**src/rtl/demux_gate_pkg.sv**
```systemverilog
// Shared opcode encodings and width constants for demux_gate_router and gate_eval.
package demux_gate_pkg;

    localparam int OP_W   = 3;
    localparam int STAT_W = 8;

    localparam logic [OP_W-1:0] OP_NAND = 3'd0;
    localparam logic [OP_W-1:0] OP_NOR  = 3'd1;
    localparam logic [OP_W-1:0] OP_AND  = 3'd2;
    localparam logic [OP_W-1:0] OP_OR   = 3'd3;
    localparam logic [OP_W-1:0] OP_XOR  = 3'd4;
    localparam logic [OP_W-1:0] OP_XNOR = 3'd5;
    localparam logic [OP_W-1:0] OP_NOT  = 3'd6;
    localparam logic [OP_W-1:0] OP_PASS = 3'd7;

endpackage

```
**src/rtl/demux_gate_router_gate_eval.sv**
```systemverilog
// gate_eval: combinational bitwise logic unit shared ahead of the channel demux.
module gate_eval
    import demux_gate_pkg::*;
#(
    parameter int WIDTH = 4
) (
    input  logic [WIDTH-1:0] a,
    input  logic [WIDTH-1:0] b,
    input  logic [OP_W-1:0]  op,
    output logic [WIDTH-1:0] y
);

    always_comb begin
        y = '0;
        case (op)
            OP_NAND: y = ~(a & b);
            OP_NOR:  y = ~(a | b);
            OP_AND:  y = a & b;
            OP_OR:   y = a | b;
            OP_XOR:  y = a ^ b;
            OP_XNOR: y = ~(a ^ b);
            OP_NOT:  y = ~a;
            OP_PASS: y = a;
        endcase
    end

endmodule

```
**src/rtl/demux_gate_router.sv**
```systemverilog
// demux_gate_router: evaluates a bitwise logic op and routes the result into one of NUM_CH
// single-entry output channels. Define DEMUX_STAT_EN to add per-channel consumed-result counters.
module demux_gate_router
    import demux_gate_pkg::*;
#(
    parameter  int WIDTH  = 4,
    parameter  int NUM_CH = 4,
    localparam int SEL_W  = (NUM_CH > 1) ? $clog2(NUM_CH) : 1
) (
    input  logic                       clk,
    input  logic                       rst_n,
    input  logic                       in_valid,
    output logic                       in_ready,
    input  logic [WIDTH-1:0]           in_a,
    input  logic [WIDTH-1:0]           in_b,
    input  logic [OP_W-1:0]            in_op,
    input  logic [SEL_W-1:0]           in_sel,
    output logic [NUM_CH-1:0]          out_valid,
    input  logic [NUM_CH-1:0]          out_ready,
    output logic [NUM_CH*WIDTH-1:0]    out_data,
`ifdef DEMUX_STAT_EN
    output logic [NUM_CH*STAT_W-1:0]   stat_cnt,
`endif
    output logic                       err_sel
);

    localparam logic [31:0] NUM_CH_U = 32'(NUM_CH);

    logic [WIDTH-1:0]  w_result;
    logic              w_selBad;
    logic              w_accept;
    logic [NUM_CH-1:0] w_hit;
    logic [NUM_CH-1:0] w_free;
    logic              r_valid [NUM_CH];
    logic [WIDTH-1:0]  r_data  [NUM_CH];
    logic              r_errSel;

    gate_eval #(.WIDTH(WIDTH)) u_gate (
        .a  (in_a),
        .b  (in_b),
        .op (in_op),
        .y  (w_result)
    );

    assign w_selBad = (32'(in_sel) >= NUM_CH_U);

    // A channel can take a new request when it is empty or is being drained this same cycle.
    always_comb begin
        w_hit  = '0;
        w_free = '0;
        for (int k = 0; k < NUM_CH; k++) begin
            w_hit[k]  = (32'(in_sel) == 32'(k));
            w_free[k] = !r_valid[k] || out_ready[k];
        end
    end

    assign in_ready = w_selBad || |(w_hit & w_free);
    assign w_accept = in_valid && in_ready && !w_selBad;

    for (genvar k = 0; k < NUM_CH; k++) begin : g_ch
        always_ff @(posedge clk or negedge rst_n) begin
            if (!rst_n) begin
                r_valid[k] <= 1'b0;
                r_data[k]  <= '0;
            end else if (w_accept && w_hit[k]) begin
                r_valid[k] <= 1'b1;
                r_data[k]  <= w_result;
            end else if (out_ready[k]) begin
                r_valid[k] <= 1'b0;
            end
        end
    end

    always_comb begin
        out_valid = '0;
        out_data  = '0;
        for (int k = 0; k < NUM_CH; k++) begin
            out_valid[k]               = r_valid[k];
            out_data[k*WIDTH +: WIDTH] = r_data[k];
        end
    end

    always_ff @(posedge clk or negedge rst_n) begin
        if (!rst_n) begin
            r_errSel <= 1'b0;
        end else begin
            r_errSel <= in_valid && w_selBad;
        end
    end

    assign err_sel = r_errSel;

`ifdef DEMUX_STAT_EN
    logic [STAT_W-1:0] r_cnt [NUM_CH];

    // Counters stick at all-ones rather than wrapping.
    for (genvar k = 0; k < NUM_CH; k++) begin : g_stat
        always_ff @(posedge clk or negedge rst_n) begin
            if (!rst_n) begin
                r_cnt[k] <= '0;
            end else if (r_valid[k] && out_ready[k] && (r_cnt[k] != '1)) begin
                r_cnt[k] <= r_cnt[k] + 1'b1;
            end
        end
    end

    always_comb begin
        stat_cnt = '0;
        for (int k = 0; k < NUM_CH; k++) begin
            stat_cnt[k*STAT_W +: STAT_W] = r_cnt[k];
        end
    end
`endif

endmodule

```
**config.mk**
```make
export PLATFORM = asap7
export DESIGN_NAME = demux_gate_router
export DESIGN_NICKNAME = d
export VERILOG_FILES = /design/src/rtl/demux_gate_pkg.sv /design/src/rtl/demux_gate_router_gate_eval.sv /design/src/rtl/demux_gate_router.sv
export SDC_FILE = /design/constraint.sdc
export NUM_CORES = 1
export LEC_CHECK = 0
export ABC_AREA = 0
export BUFFER_PORTS_ARGS = -buffer_cell BUFx4_ASAP7_75t_R
export CORE_ASPECT_RATIO = 0.75
export CORE_MARGIN = 0.75
export CORE_UTILIZATION = 31
export CORNER = BC
export DETAILED_ROUTE_END_ITERATION = 10
export GPL_TIMING_DRIVEN = 0
export SLEW_MARGIN = 0
export SYNTH_ARGS = -nofsm -noshare
export SYNTH_HDL_FRONTEND = slang
export SYNTH_SLANG_ARGS = --single-unit
```
**constraint.sdc**
```tcl
# times in ps, capacitances in fF
create_clock -name clk -period 170 [get_ports clk]
set_input_delay 17 -clock clk [delete_from_list [all_inputs] [get_ports clk]]
set_output_delay 17 -clock clk [all_outputs]
set_load 0.5 [all_outputs]
```
* Yosys cells after proc, flatten, opt, wreduce, memory -nomap -nowiden
Index checks and enable logic that the tools add are counted. W data, S select, Z words.
Storage, ports and cells: output and inout port bits 22, input port bits 20, word-level logic and storage cells 55, register bits after elaboration 20
Operators by class: bitwise gates (word level) 8, reductions and logical operators 20, equality and inequality tests 10, mux-type cells 9
Operator list (count):
- $pmux W4 S8 | 1
- $not A4 Y4 | 4
- $eq A3 B3 Y1 const B | 4
- $and A4 B4 Y4 | 2
- $mux W1 | 8
- $reduce_bool A2 Y1 | 4
- $eq A3 B2 Y1 const B | 2
- $logic_and A1 B1 Y1 | 5
- $eq A2 B2 Y1 const B | 2
- $logic_not A1 Y1 | 4
- $logic_or A1 B1 Y1 | 4
- $or A4 B4 Y4 | 1
- $reduce_or A4 Y1 | 1
- $xor A4 B4 Y4 | 1
- $eq A3 B1 Y1 const B | 1
- $logic_not A3 Y1 | 1
- $eq A2 B1 Y1 const B | 1
- $logic_not A2 Y1 | 1

* Depth between registers and ports, before layout
Gate-level depths: netlist (run 1).
word-level depth 7, depth in mapped cells 6, depth with buffers taken out 5

* Hierarchy
Synthesis (run 1) repeated with hierarchy kept, for this count alone.
Unflattened totals: cells, all modules 162, area, all modules 20.456 sq um
By module, submodules not included:
- demux_gate_router | instances 1, area an instance 14.770 sq um, seq. area each 7.582 sq um, cells an instance 104
- gate_eval | instances 1, area an instance 5.686 sq um, seq. area each 0.000 sq um, cells an instance 58

* Least setup slack after synthesis (run 1)
Ideal clock, no wire load.
kind reg-to-reg, from register r_valid, in the netlist out_valid[2], to register r_data, in the netlist out_data[11], clock period less this slack 152.2 ps, arrival 137.5 ps, stages on the path, launching flop included 6, data required time 155.3 ps, setup slack 17.8 ps, cells stage by stage DFFASRHQNx1 NOR2x1 OR4x1 BUFx2 NAND2x1 OA21x2
On the way: word-level cells in the longest chain between the ends 6
Ends and longest elaborated chain:
- start: declaration | RTL line demux_gate_router.sv:34 | logic r_valid [NUM_CH];
- start signal: indexed assignment | RTL line demux_gate_router.sv:63 | r_valid[k] <= 1'b0;
- start signal: indexed assignment | RTL line demux_gate_router.sv:66 | r_valid[k] <= 1'b1;
- start signal: indexed assignment | RTL line demux_gate_router.sv:69 | r_valid[k] <= 1'b0;
- $logic_not A1 Y1 | RTL line demux_gate_router.sv:53 | w_free[k] = !r_valid[k] || out_ready[k];
- $logic_or A1 B1 Y1 | RTL line demux_gate_router.sv:53
- $and A4 B4 Y4 | RTL line demux_gate_router.sv:57 | assign in_ready = w_selBad || |(w_hit & w_free);
- $reduce_or A4 Y1 | RTL line demux_gate_router.sv:57
- $logic_and A1 B1 Y1 | RTL line demux_gate_router.sv:58 | assign w_accept = in_valid && in_ready && !w_selBad;
- $logic_and A1 B1 Y1 | RTL line demux_gate_router.sv:65 | end else if (w_accept && w_hit[k]) begin
- end signal: indexed assignment | RTL line demux_gate_router.sv:67 | r_data[k] <= w_result;
- end: declaration | RTL line demux_gate_router.sv:35 | logic [WIDTH-1:0] r_data [NUM_CH];
No other way between the ends. A chain may end at the register's enable or synchronous reset.

* Worst setup path in the final report (run 1)
from register r_valid, in the netlist out_valid[1], to output in_ready
On the way: word-level cells in the longest chain between the ends 4
Ends and longest elaborated chain:
- $logic_not A1 Y1 | RTL line demux_gate_router.sv:53
- $logic_or A1 B1 Y1 | RTL line demux_gate_router.sv:53
- $and A4 B4 Y4 | RTL line demux_gate_router.sv:57
- $reduce_or A4 Y1 | RTL line demux_gate_router.sv:57
- end: declaration | RTL line demux_gate_router.sv:13 | output logic in_ready,
No other way between the ends.

==> load_flow_metrics.sql, run 1 <==
INSERT INTO impl_metrics (metric_group, metric, value, unit) VALUES
('run_status', 'outcome', 'complete, but fails checks', ''),
('run_status', 'failed_checks', 'setup timing', ''),
('sta', 'drv_slew', '0', ''),
('logic_synthesis', 'synth.avg_cell_area', '0.124', 'sq um'),
('place', 'detailed_place_hpwl', '293', 'microns'),
('place', 'globalplace.congestion', '0.534', ''),
('logic_synthesis', 'yosys_warnings', '1', ''),
('global_routing', 'grt_overflow', '0', ''),
('place', 'place.port_buffers', '39', ''),
('clock_network', 'cts_made_buffers', '3', ''),
('route', 'dr_total_vias', '1466', ''),
('sta', 'finalSetupViolations', '1', ''),
('die', 'dieWidth', '10.6', 'microns'),
('route', 'm3_wirelength_from_detailed_routing', '164', 'microns'),
('global_routing', 'total_global_routing_track_utilization', '0.0555', ''),
('worst_setup_path', 'cp_max_fo', '2', ''),
('worst_setup_path', 'cp.arrival', '159', 'ps'),
('route', 'drtPass1Iterations', '3', ''),
('final_layout', 'antennaDiodeCount', '0', ''),
('route', 'drt-m2-wl', '164', 'microns'),
('die', 'io_pins', '42', ''),
('logic_synthesis', 'post_synth_num_cell_types', '24', ''),
('sta', 'layout_worst_path_cycle_share', '1.04', ''),
('die', 'placement_rows', '24', ''),
('clock_network', 'cts.sinks', '20', ''),
('global_routing', 'first_pass_grt_wire_length', '616', 'microns'),
('die', 'die_area', '87.8', 'sq um'),
('power', 'power_density', '20700', 'nW/um^2'),
('route', 'postRouteWirelength', '376', 'microns'),
('clock_network', 'clock_edge_transition_at_the_registers_on_the_reported_setup_and_hold_paths', '25', 'ps'),
('die', 'chipHeight', '8.31', 'microns'),
('worst_setup_path', 'cp.required', '153', 'ps'),
('final_layout', 'finalNetCount', '244', ''),
('final_layout', 'fill_cells', '334', ''),
('min_path', 'worst_hold_path_type', 'in2reg', ''),
('sta', 'max_clock_freq', '5680', 'MHz'),
('clock_network', 'clk-insertion-delay-late', '35', 'ps'),
('logic_synthesis', 'postSynthRegisterBits', '20', ''),
('sta', 'timing.slew.headroom', '0.796', ''),
('sta', 'skew', '3.37', 'ps'),
('sta', 'finalHoldViolCount', '0', ''),
('power', 'cellLeakagePower', '14.4', 'nW'),
('place', 'post_place_setup_slack', '9.95', 'ps'),
('logic_synthesis', 'post_synth_instance_area', '19.1', 'sq um'),
('sta', 'fin_tns_setup', '-6.18', 'ps'),
('final_layout', 'layout-drive-gt1-share', '0.422', ''),
('route', 'ant_nets', '0', ''),
('worst_setup_path', 'crit_type', 'reg2out', ''),
('worst_setup_path', 'timing.critical_path.from_type', 'register', ''),
('sta', 'max_slew.worst_pin.slew', '65.2', 'ps'),
('clock_network', 'clock_path_buffers', '2', ''),
('die', 'initial_core_util', '0.328', ''),
('worst_setup_path', 'endpoint_kind', 'output pin', ''),
('sta', 'postLayoutSetupSlackWorst', '-6.18', 'ps'),
('route', 'detail_route.iter0.violations', '51', ''),
('die', 'placeableCoreArea', '58.4', 'sq um'),
('run', 'max_cap_viol_count', '0', ''),
('logic_synthesis', 'gate_count_after_technology_mapping', '154', ''),
('global_routing', 'first_global_vias', '1422', ''),
('route', 'mean_number_of_vias_per_cell', '5.41', ''),
('logic_synthesis', 'synth-seq-area-share', '0.396', ''),
('clock_network', 'h_tree_lvls', '1', ''),
('sta', 'setup_repair_after_global_routing_missed_its_margin', 'true', ''),
('power', 'fin_total_pwr', '0.000541', 'W'),
('power', 'irDropWorstVdd', '0.00457', 'V'),
('clock_network', 'clock-root-buffer', 'BUFx2_ASAP7_75t_R', ''),
('clock_network', 'tritoncts', 'done', ''),
('route', 'routed_wire_length_per_instance', '1.39', 'microns'),
('route', 'drt_drc_violations_left', '0', ''),
('sta', 'worst_hold_slack', '2.28', 'ps'),
('global_routing', 'largest_net_degree_at_the_start_of_global_routing', '21', ''),
('route', 'route.m4.wl', '30', 'microns'),
('final_layout', 'flow.area_growth_from_synthesis', '36.9', '%'),
('sta', 'period_needed', '176', 'ps');
==> placed cells by master (no fill, tap or decap), drive strengths merged <==
cell type  count
OA21          20
OR3            6
AO221          4
AND3           9
AO21          13
NOR2           6
OR4            3
XNOR2          4
AND2           4
OAI21          3
INV           32
NAND2         14
AOI21          1
BUF           57
OR2            1
TIELO          1
OA211          5
TIEHI         20
DFFASRHQN     20
==> worst max-delay path, stage by stage (launching register included) <==
cell and delay, ps:
DFFASRHQNx1_ASAP7_75t_R 47, OR3x1_ASAP7_75t_R 22, OA211x2_ASAP7_75t_R 25, AO21x1_ASAP7_75t_R 18, BUFx4f_ASAP7_75t_R 13
==> kinds of logic after synthesis <==
group | share of synthesized area
buf+inv | 0.113
compound gates | 0.253
simple gates | 0.199
xor+xnor | 0.0350
flops | 0.396
other cells | 0.00457
==> final cells by class <==
cell class	instances	area, sq um	area share
clock inverter	1	0.0729	0.00278
tap	48	1.40	0.0534
multi-input combinational	93	9.32	0.356
timing repair buffer	47	4.61	0.176
sequential	20	7.58	0.289
clock buffer	3	0.219	0.00835
buffer	7	0.671	0.0256
tie	21	0.919	0.0351
inverter	31	1.41	0.0540
==> power by group <==
group          switching, W  internal [W]  leakage [nW]
registers         0.0000220      0.000201          2.42
logic             0.0000859      0.000147          11.8
clock network     0.0000578     0.0000274         0.179
==> layer usage <==
layer / part of all wire / vias to the layer above / global-route usage
M7: 0 / - / 0
M2: 0.44 / 766 / 0.132
M5: 0.045 / 0 / 0.0164
M6: 0 / 0 / 0
M3: 0.44 / 66 / 0.101
M4: 0.080 / 20 / 0.0213
M1: - / 614 / -
==> worst paths after layout <==
path / endpoint / depth (start not counted) / startpoint / slack, ps
worst max-delay path: in_ready / 4 / out_valid[1] / -6
worst min-delay path: out_valid[0] / 3 / out_ready[0] / 2
worst max register to register: out_data[9] / 5 / out_valid[2] / 6
worst min register to register: out_valid[0] / 1 / out_valid[0] / 41
max in group asynchronous: out_data[0] / 3 / rst_n / 140
min in group asynchronous: out_valid[3] / 3 / rst_n / 14
==> sequential cells by signal (all words and copies together), names as in the netlist <==
signal / count
out_data: 16
out_valid: 4
==> stage by stage <==
stage                     area [sq um]  std cells   util
after floorplan                   20.0        173      -
after global placement            25.4        260  0.434
after detailed placement          25.4        260  0.434
after CTS                         26.2        271  0.448
after global routing              26.2        271  0.448
final                             26.2        271  0.448
==> synthesized netlist by cell type, drive strengths merged <==
cell | instances | area [sq um]
NAND2 | 14 | 1.22
NOR2 | 6 | 0.525
XNOR2 | 4 | 0.671
TIEHI | 1 | 0.0437
AOI21 | 1 | 0.117
AO21 | 13 | 1.17
OR2 | 1 | 0.0875
OR3 | 6 | 0.525
OAI21 | 3 | 0.350
OA21 | 20 | 2.04
DFFASRHQN | 20 | 7.58
BUF | 8 | 0.744
TIELO | 1 | 0.0437
INV | 31 | 1.41
OA211 | 5 | 0.583
OR4 | 3 | 0.306
AND2 | 4 | 0.350
AO221 | 4 | 0.583
AND3 | 9 | 0.787
==> repair_timing <==
| action | CTS | global route |
|---|---|---|
| hold endpoints to repair | 23 | 0 |
| resized for setup | 1 | 0 |
| hold buffers | 6 | 0 |
| gates cloned | 0 | 0 |
| setup buffers | 2 | 0 |
| endpoints found under the setup margin | 1 | 1 |
| pin swaps | 3 | 2 |
Note: power is estimated with default switching activity, not from simulation.
==> run 2: changes to the inputs <==
--- a/config.mk
+++ b/config.mk
@@ -13,6 +13,7 @@
 export CORNER = BC
 export DETAILED_ROUTE_END_ITERATION = 10
 export GPL_TIMING_DRIVEN = 0
+export HOLD_SLACK_MARGIN = 15.0
 export SLEW_MARGIN = 0
 export SYNTH_ARGS = -nofsm -noshare
 export SYNTH_HDL_FRONTEND = slang
==> run 2 against run 1 <==
The flow still finishes with violations (setup timing). Combinational power up 2%. Register-to-register slack about the same. First-iteration DRC count down 14%. Die area unchanged. Sequential share of layout area is 0.48 points lower.
==> load_flow_metrics.sql, run 2 (synthesized netlist as in run 1, its figures left out) <==
INSERT INTO impl_metrics (metric_group, metric, value, unit) VALUES
('final_layout', 'layout-drive-gt1-share', '0.437', ''),
('worst_setup_path', 'critPathTopFamily', 'flip-flops', ''),
('run', 'max_cap_viol_count', '0', ''),
('worst_setup_path', 'timing.critical_path.cells', 'OR3x1, OA211x2, AO21x1, BUFx4f', ''),
('final_layout', 'finalNetCount', '250', ''),
('run_status', 'failed_checks', 'setup timing', ''),
('clock_network', 'clock_edge_transition_at_the_registers_on_the_reported_setup_and_hold_paths', '27', 'ps'),
('sta', 'skew', '3.38', 'ps'),
('sta', 'max_clock_freq', '5670', 'MHz'),
('final_layout', 'layout_commonest_cell', 'BUFx4_ASAP7_75t_R', ''),
('sta', 'fin_tns_setup', '-6.32', 'ps'),
('global_routing', 'first_global_vias', '1454', ''),
('clock_network', 'clock_path_buffers', '2', ''),
('die', 'chipHeight', '8.31', 'microns'),
('place', 'globalplace.congestion', '0.534', ''),
('clock_network', 'h_tree_lvls', '1', ''),
('place', 'place.port_buffers', '39', ''),
('worst_setup_path', 'cp_max_fo', '2', ''),
('route', 'ant_nets', '0', ''),
('route', 'postRouteWirelength', '381', 'microns'),
('sta', 'layout_worst_path_cycle_share', '1.04', ''),
('worst_setup_path', 'cp.required', '153', 'ps'),
('clock_network', 'cts.sinks', '20', ''),
('power', 'power_density', '20500', 'nW/um^2'),
('clock_network', 'tritoncts', 'done', ''),
('final_layout', 'largest_reg_flops', '16', ''),
('min_path', 'worst_hold_path_type', 'in2reg', ''),
('die', 'io_pins', '42', ''),
('sta', 'setup_repair_after_global_routing_missed_its_margin', 'true', ''),
('global_routing', 'total_global_routing_track_utilization', '0.0562', ''),
('sta', 'timing.slew.headroom', '0.795', ''),
('clock_network', 'cts_made_buffers', '3', ''),
('final_layout', 'fill_cells', '336', ''),
('die', 'placement_rows', '24', ''),
('final_layout', 'post_layout_nonfiller_instances', '277', ''),
('sta', 'period_needed', '176', 'ps'),
('route', 'dr_total_vias', '1490', ''),
('final_layout', 'most-common-layout-cells', 'BUFx4_ASAP7_75t_R, INVx1_ASAP7_75t_R, OA21x2_ASAP7_75t_R, DFFASRHQNx1_ASAP7_75t_R, TIEHIx1_ASAP7_75t_R', ''),
('worst_setup_path', 'timing.critical_path.slowest_cell_delay', '47', 'ps'),
('sta', 'postLayoutSetupSlackWorst', '-6.32', 'ps'),
('worst_setup_path', 'critical-path-slowest-cell', 'DFFASRHQNx1_ASAP7_75t_R', ''),
('sta', 'max_slew.worst_pin.slew', '65.5', 'ps'),
('worst_setup_path', 'critPathBufInv', '1', ''),
('die', 'dieWidth', '10.6', 'microns'),
('global_routing', 'largest_net_degree_at_the_start_of_global_routing', '21', ''),
('worst_setup_path', 'crit_type', 'reg2out', ''),
('worst_setup_path', 'timing.critical_path.from_type', 'register', ''),
('route', 'routed_wire_length_per_instance', '1.38', 'microns'),
('sta', 'worst_hold_slack', '17.9', 'ps'),
('route', 'mean_number_of_vias_per_cell', '5.38', ''),
('run_status', 'outcome', 'complete, but fails checks', ''),
('final_layout', 'final_instance_area', '26.6', 'sq um'),
('route', 'drtPass1Iterations', '3', ''),
('power', 'irDropWorstVdd', '0.00461', 'V'),
('sta', 'finalHoldViolCount', '0', ''),
('route', 'drt_drc_violations_left', '0', ''),
('route', 'detail_route.iter0.violations', '44', ''),
('clock_network', 'clock-root-buffer', 'BUFx2_ASAP7_75t_R', ''),
('place', 'dp_cell_count', '260', ''),
('worst_setup_path', 'cp.arrival', '159', 'ps'),
('die', 'placeableCoreArea', '58.4', 'sq um'),
('worst_setup_path', 'endpoint_kind', 'output pin', ''),
('clock_network', 'clk-insertion-delay-late', '35', 'ps'),
('place', 'post_dp_cell_area', '25.4', 'sq um'),
('sta', 'drv_slew', '0', ''),
('place', 'detailed_place_hpwl', '293', 'microns'),
('power', 'cellLeakagePower', '14.6', 'nW'),
('die', 'die_area', '87.8', 'sq um'),
('die', 'initial_core_util', '0.328', ''),
('sta', 'finalSetupViolations', '1', ''),
('final_layout', 'flow.area_growth_from_synthesis', '39.1', '%'),
('final_layout', 'antennaDiodeCount', '0', ''),
('global_routing', 'first_pass_grt_wire_length', '624', 'microns'),
('global_routing', 'grt_overflow', '0', '');
[run 2: changes by cell type in the layout (fill, tap and decap cells not counted)]
cell and change:
BUFx2_ASAP7_75t_R +6
[run 2: per-layer routing]
metal,global-route usage,routed length (microns),part of all wire,vias to the layer above
M1,-,-,-,626
M6,0,0,0,0
M5,0.0149,15,0.039,0
M4,0.0213,30,0.079,20
M7,0,0,0,-
M3,0.105,171,0.45,66
M2,0.132,164,0.43,778
[run 2: final timing paths]
kind | cells past startpoint | to | slack (ps) | from
max | 4 | in_ready | -6 | out_valid[1]
min | 4 | out_valid[3] | 18 | out_ready[3]
max reg2reg | 5 | out_data[9] | 6 | out_valid[2]
min reg2reg | 2 | out_data[6] | 49 | out_data[6]
max in group asynchronous | 4 | out_data[0] | 128 | rst_n
min in group asynchronous | 4 | out_valid[3] | 26 | rst_n
[run 2: tightest hold or removal path, stage by stage]
cell and delay (ps):
BUFx4_ASAP7_75t_R 14, OR2x2_ASAP7_75t_R 15, BUFx3_ASAP7_75t_R 15, NAND2x1_ASAP7_75t_R 6
[run 2: timing repair]
item / CTS / global route
setup buffers: 2 / 0
hold buffers: 12 / 0
endpoints found under the hold margin: 23 / 0
resized for setup: 1 / 0
setup endpoints to repair: 1 / 1
pin swaps: 3 / 2
[run 2: per-stage QoR]
step	power [W]	util	worst slack, ps
after floorplan	0.000357	-	17.8
after global placement	0.000457	0.434	11.0
after detailed placement	0.000459	0.434	9.95
after CTS	0.000551	0.456	-7.84
after global routing	0.000568	0.456	-10.6
final	0.000545	0.456	-6.32
[run 2: area by class of cell]
cell class / instances / area (sq um) / area share
multi-input combinational: 93 / 9.32 / 0.350
sequential: 20 / 7.58 / 0.285
timing repair buffer: 53 / 5.04 / 0.189
inverter: 31 / 1.41 / 0.0531
tap: 48 / 1.40 / 0.0525
tie: 21 / 0.919 / 0.0345
buffer: 7 / 0.671 / 0.0252
clock buffer: 3 / 0.219 / 0.00821
clock inverter: 1 / 0.0729 / 0.00274
[run 2: power breakdown]
part	switching, W	total (W)	internal, W
logic	0.0000869	0.000237	0.000150
clock network	0.0000578	0.0000852	0.0000274
registers	0.0000220	0.000223	0.000201
total	0.000167	0.000545	0.000379
